`config.mk`:
```
export PLATFORM = ihp-sg13g2
export DESIGN_NAME = mod7_counter
export DESIGN_NICKNAME = d
export VERILOG_FILES = /design/src/rtl/mod7_counter.sv
export SDC_FILE = /design/constraint.sdc
export NUM_CORES = 1
export LEC_CHECK = 0
export ABC_CLOCK_PERIOD_IN_PS = 800
export BUFFER_PORTS_ARGS = -buffer_cell sg13g2_buf_2
export CAP_MARGIN = 15
export CORE_AREA = 25 25 88 91
export DETAILED_ROUTE_END_ITERATION = 7
export DIE_AREA = 0 0 113 116
export PLACE_DENSITY_LB_ADDON = 0.15
export SETUP_SLACK_MARGIN = 0.4
export SLEW_MARGIN = 5
export SYNTH_ARGS = -nofsm -noshare
export SYNTH_HDL_FRONTEND = slang
export SYNTH_SLANG_ARGS = --single-unit
```
`constraint.sdc`:
```
create_clock -name clk -period 0.8 [get_ports clk]
set_clock_uncertainty 0.15 [all_clocks]
set_input_delay 0.24 -clock clk [delete_from_list [all_inputs] [get_ports clk]]
set_output_delay 0.24 -clock clk [all_outputs]
set_load 0.01 [all_outputs]
```
`src/rtl/mod7_counter.sv`:
```
// Divide-by-7 counter for the frac-N PLL feedback divider: count taps, terminal-count
// flag, 3/7-duty MSB clock and a 50%-duty clock built from a falling-edge half-cycle flop.
module mod7_counter #(
  parameter logic [2:0] INIT = 3'd0
) (
  input  logic clk,
  input  logic rst,
  output logic bit1,
  output logic bit2,
  output logic bit3,
  output logic bit4,
  output logic out
);

  logic [2:0] count_q, count_d;
  logic       neg_q;

  // 6 wraps to 0; the unreachable 7 (upset) also recovers to 0 on the next edge.
  always_comb begin
    count_d = count_q + 3'd1;
    if (count_q >= 3'd6) begin
      count_d = 3'd0;
    end
  end

  always_ff @(posedge clk or negedge rst) begin
    if (!rst) begin
      count_q <= INIT;
    end else begin
      count_q <= count_d;
    end
  end

  // Delays the MSB by half a cycle so the OR below stretches high time to 3.5 cycles.
  always_ff @(negedge clk or negedge rst) begin
    if (!rst) begin
      neg_q <= 1'b0;
    end else begin
      neg_q <= count_q[2];
    end
  end

  assign bit1 = count_q[0];
  assign bit2 = count_q[1];
  assign out  = count_q[2];
  assign bit3 = (count_q == 3'd6);
  assign bit4 = count_q[2] | neg_q;

endmodule

```
Yosys cells after proc, flatten, opt, wreduce, memory -nomap -nowiden. Cells that the tools add are included.

$add $sub $neg: 1. $lt $le $gt $ge: 1. Equal/unequal tests: 1. Multiplexer cells: 1. Bitwise operators: 1.

Operators by type and width (count): 3-bit by 1-bit adder with 3-bit output (second input constant) (1); 3-bit equality test (second input constant) (1); 3-bit >= comparator (second input constant) (1); 3-bit 2-to-1 mux (1); 1-bit OR (1).

Register bits: 4. Bits of input ports: 2. Output and inout bits: 5. Logic and storage cells: 7.

Depth between registers and ports, before layout. Gate-level depths: netlist (run 1).

Depth in word-level cells: 2. Depth in mapped cells: 2.

==> flow_summary.toml, run 1 <==
[global_route]
antenna_found_initial = 0
grt_pass1_vias = 161
grt_pass1_wl_um = 1159
grt_max_degree = 5
grtUsageTotal_pct = 0.9472
grt-ovfl-total = 0

[die]
tap_cells = 0
io_pins = 7
num_rows = 17
dieArea_um2 = 13110
die_y_um = 116
dieWidth_um = 113
start_util_pct = 7.104
core_um2 = 4010

[logic_synthesis]
synth_seq_cells = 4
ys_seq_area_share_pct = 68.79
yosysUniqueCellTypes = 7
synth_area_um2 = 284.9
avgSynthCellArea_um2 = 20.35
syn-num-nets = 16
synth_cells = 14
ys_warn_count = 1

[detailed_routing]
wl_metal3_um = 462
avgRoutedWirePerCell_um = 22.94
drc = 0
viasPerCell = 4.471
first_iter_violations = 6
antenna_left = 0
wl_um = 780
vias = 152
wl_metal2_um = 317
wl_metal4_um = 0
firstDrtPassIters = 2

[finish]
stdcell_count = 34
drive_gt1_share_pct = 64.71
fill_cells = 293
final_cell_mix = "7 x buf_2, 5 x buf_8, 4 x buf_1, 4 x buf_16"
diodes = 0
syn_to_final_growth_pct = 142.0
final_common_cell = "buf_2"
stdcell_area_um2 = 689.5
fin_util_pct = 17.19
nets = 37

[worst_setup_path]
path_cells = "or2_2, buf_8"
crit_type = "flop to primary output"
slowest_stage = "dfrbpq_1"
end_kind = "primary output"
arrival_ps = 940
rr_worst_depth = 1
worstPathMaxFanout = 1
crit-reg2reg-launch = "count_q[2]"
required_ps = 410
worstSetupStartpoint = "neg_q"
r2r_end = "neg_q"
r2r_setup_slack_ps = -110
cp-start-kind = "flop"
worst_path_largest_cell_delay_ps = 160

[timing]
drv_fanout = 0
setup_ws_ps = -531.0
setup_viol = 8
hold_viol = 0
grt_setup_unrepaired = "yes"
finalMaxSlewViolations = 0
max_slew_margin_pct = 97.41
worstMarginPinSlew_ps = 64.99

[placement]
dp.cells = 24
hpwl_um = 542
gp_congestion = 0.4857
portBuffers = 6
preCtsSetupSlack_ps = -347.4
placed_cell_area_um2 = 375.6

[clock_network]
ctsHtreeMaxLevel = 1
clock_latency_ps = 140
cts.reportedPaths.clkPinSlew_ps = 40
cts.path.max_buffers = 2
cts_sinks = 4
cts_buffers = 3
root_buffer = "buf_2"
cts_tree = "done"

[worst_hold_path]
whs_path_depth = 2
worstHoldStart = "count_q[0]"
hold-path-endpoint = "count_q[2]"
hold_class = "flop to flop"

[run_status]
violations = "negative setup slack"
status = "finished, violations left"

[power_and_ir_drop]
cellLeakagePower_nw = 215.4
p_per_area_nw_per_um2 = 636.2
ir_drop_v = 0.002707

[run]
max-cap-violations = 0
-- worst max-delay path, delay by kind of cell (launching register included) --
kind,cells,cell delay (ps)
DFF,1,160
and+or+nand+nor,1,130
buffers and inverters,1,80
-- cells in the mapped netlist --
library cell	number	share of area, %
nand2b_1	3	9.6
o21ai_1	2	6.4
inv_1	2	3.8
or2_2	1	3.8
and3_1	1	4.5
a21oi_1	1	3.2
dfrbpq_1	4	69
-- report_power, final --
| part | switching, mW | total [mW] | internal, mW |
|---|---|---|---|
| Sequential | 0 | 0.267 | 0.267 |
| Clock | 0.0582 | 0.149 | 0.0910 |
| Combinational | 0.00397 | 0.0221 | 0.0181 |
| Total | 0.0622 | 0.439 | 0.376 |
-- how the worst max path moves through the flow --
| stage | to | slack (ps) | cells past startpoint |
|---|---|---|---|
| 3_3_place_gp | bit4 | -350 | 2 |
| 4_1_cts | bit4 | -540 | 2 |
| 3_5_place_dp | bit4 | -350 | 2 |
| 6_report | bit4 | -530 | 2 |
| 5_1_grt | bit4 | -560 | 2 |
| 2_1_floorplan | bit4 | -270 | 1 |
-- flip-flops by register name, summed over array words and instances, names as in the netlist --
register	cells
neg_q	1
count_q	3
-- timing repair --
item	4_1_cts	5_1_grt
pin swaps	1	2
gates resized for setup	15	5
endpoints found under the setup margin	13	13
hold buffers	0	0
setup buffers	3	3
-- cell families after synthesis --
group	after synthesis	synth area share (%)
AND/OR/NAND/NOR	5	17.83
flip-flops	4	68.79
AO/OA/AOI/OAI	3	9.554
buffers and inverters	2	3.822
-- routing by layer --
layer,up-vias,share of wire (%),track usage [%]
Metal5,-,0,0
Metal2,65,41,1.477
Metal4,0,0,0
Metal1,87,-,-
Metal3,0,59,2.212
-- cell type report --
type / count / area, um^2 / share of cell area, %
Clock inverter: 1 / 5.443 / 0.7895
Multi-Input combinational cell: 8 / 83.46 / 12.11
Clock buffer: 4 / 34.47 / 5.000
Timing Repair Buffer: 16 / 357.4 / 51.84
Sequential cell: 4 / 201.4 / 29.21
Inverter: 1 / 7.258 / 1.053
-- per-stage QoR --
step           hold slack [ps]  power, mW  setup TNS [ps]
2_1_floorplan            121.3     0.2785          -450.1
3_3_place_gp             155.8     0.2834          -592.9
3_5_place_dp             145.0     0.2831          -594.5
4_1_cts                  150.5     0.4447           -1074
5_1_grt                  149.5     0.4641           -1435
6_report                 154.2     0.4386           -1094
No activity file was read; power rests on OpenSTA's default activity.
==> run 2, diff against run 1 <==
- BUFFER_PORTS_ARGS: -buffer_cell sg13g2_buf_2 -> not set
- DONT_BUFFER_PORTS: not set -> 1
==> run 2 against run 1 <==
Compared with the run above:
- the run still ends with negative setup slack unresolved
- core utilization decreased by 4.7 points
- non-clock buffer count decreased by 9
- wire length decreased by 7.4%
- die area unchanged
- count of clock-buffer cells in the layout unchanged
- via count decreased by 9.9%
- largest cell class is now registers
==> flow_summary.toml, run 2 (synthesis results as in run 1) <==
[finish]
final_common_cell = "buf_8"
seq_area_um2 = 201.4
reg.largest.list = "count_q (3), neg_q (1)"
diodes = 0
regMostFlops = "count_q"
nets = 28
multiInputGateArea_um2 = 88.91
fin_util_pct = 12.53
final_cell_mix = "7 x buf_8, 3 x buf_2, 3 x dfrbpq_2"
drive_gt1_share_pct = 72.00
syn_to_final_growth_pct = 76.43
fill_cells = 309
largest_reg_flops = 3

[clock_network]
cts.reportedPaths.clkPinSlew_ps = 30
cts.path.max_buffers = 2
root_buffer = "buf_2"
cts_sinks = 4
clock_latency_ps = 140
cts_buffers = 3
cts_tree = "done"
ctsHtreeMaxLevel = 1

[detailed_routing]
vias = 137
wl_metal2_um = 260
avgRoutedWirePerCell_um = 28.88
first_iter_violations = 10
wl_metal4_um = 0
antenna_left = 0
firstDrtPassIters = 2
drc = 0
viasPerCell = 5.480
wl_um = 722
wl_metal3_um = 462

[run_status]
violations = "negative setup slack"
status = "finished, violations left"

[timing]
max_slew_margin_pct = 97.13
hold_viol = 0
drv_fanout = 0
finalMaxSlewViolations = 0
setup_ws_ps = -460.6
grt_setup_unrepaired = "yes"
worstMarginPinSlew_ps = 71.95
setup_viol = 8

[die]
io_pins = 7
die_y_um = 116
dieArea_um2 = 13110
core_um2 = 4010
dieWidth_um = 113
num_rows = 17
tap_cells = 0
start_util_pct = 7.104

[worst_setup_path]
end_kind = "primary output"
cp_num_buf_inv = 0
required_ps = 410
slowest_stage = "dfrbpq_1"
path_cells = "or2_2"
worst_path_largest_cell_delay_ps = 160
crit_type = "flop to primary output"
worstPathMaxFanout = 1
arrival_ps = 870
r2r_setup_slack_ps = -90
crit_family = "flip-flops"
cp-start-kind = "flop"

[power_and_ir_drop]
total_power_mw = 0.4176
ir_drop_v = 0.003021
p_per_area_nw_per_um2 = 830.9
cellLeakagePower_nw = 222.2

[global_route]
grt_max_degree = 5
grtUsageTotal_pct = 0.9002
grt-ovfl-total = 0
grt_pass1_wl_um = 1051
antenna_found_initial = 0
grt_pass1_vias = 148

[run]
max-cap-violations = 0

[worst_hold_path]
hold_class = "input pin to async pin"

[placement]
gp_congestion = 0.4953
hpwl_um = 553.5
portBuffers = 0
-- run 2: metal layers --
layer / part of all wire, % / vias up / track usage [%]
Metal1: - / 69 / -
Metal2: 36 / 68 / 1.195
Metal3: 64 / 0 / 2.268
Metal4: 0 / 0 / 0
Metal5: 0 / - / 0
-- run 2: final cells by class --
cell class | count | share of cell area, %
Sequential cell | 4 | 40.07
Timing Repair Buffer | 7 | 32.85
Multi-Input combinational cell | 8 | 17.69
Clock buffer | 4 | 6.859
Inverter | 1 | 1.444
Clock inverter | 1 | 1.083
-- run 2: timing repair --
action	in CTS	in global routing
setup buffers	0	2
endpoints found under the setup margin	10	10
pin swaps	2	2
hold buffers	0	0
resized for setup	11	6
hold endpoints to repair	0	0
-- run 2: path summary, 6_finish.rpt --
check	startpoint	to	depth (start not counted)
max	neg_q	bit4	1
min	rst	count_q[2]	0
max reg2reg	count_q[2]	count_q[1]	5
min reg2reg	count_q[1]	count_q[0]	1
max in group asynchronous	rst	neg_q	0
min in group clk	count_q[1]	count_q[0]	1
-- run 2: where the power goes --
group	switching (mW)	internal (mW)
sequential	0	0.267
combinational	0	0
clock	0.0592	0.0911
-- run 2: through the flow --
step	area [um^2]	setup TNS, ps	hold slack (ps)	cells	setup slack, ps
floorplan	292.1	-450.1	121.3	14	-267.7
global placement	330.2	-435.6	125.3	19	-281.7
detailed placement	330.2	-473.8	136.4	19	-280.3
CTS	444.5	-796.5	41.38	23	-471.9
global route	502.6	-1207	24.88	25	-509.8
finish	502.6	-891.3	46.66	25	-460.6
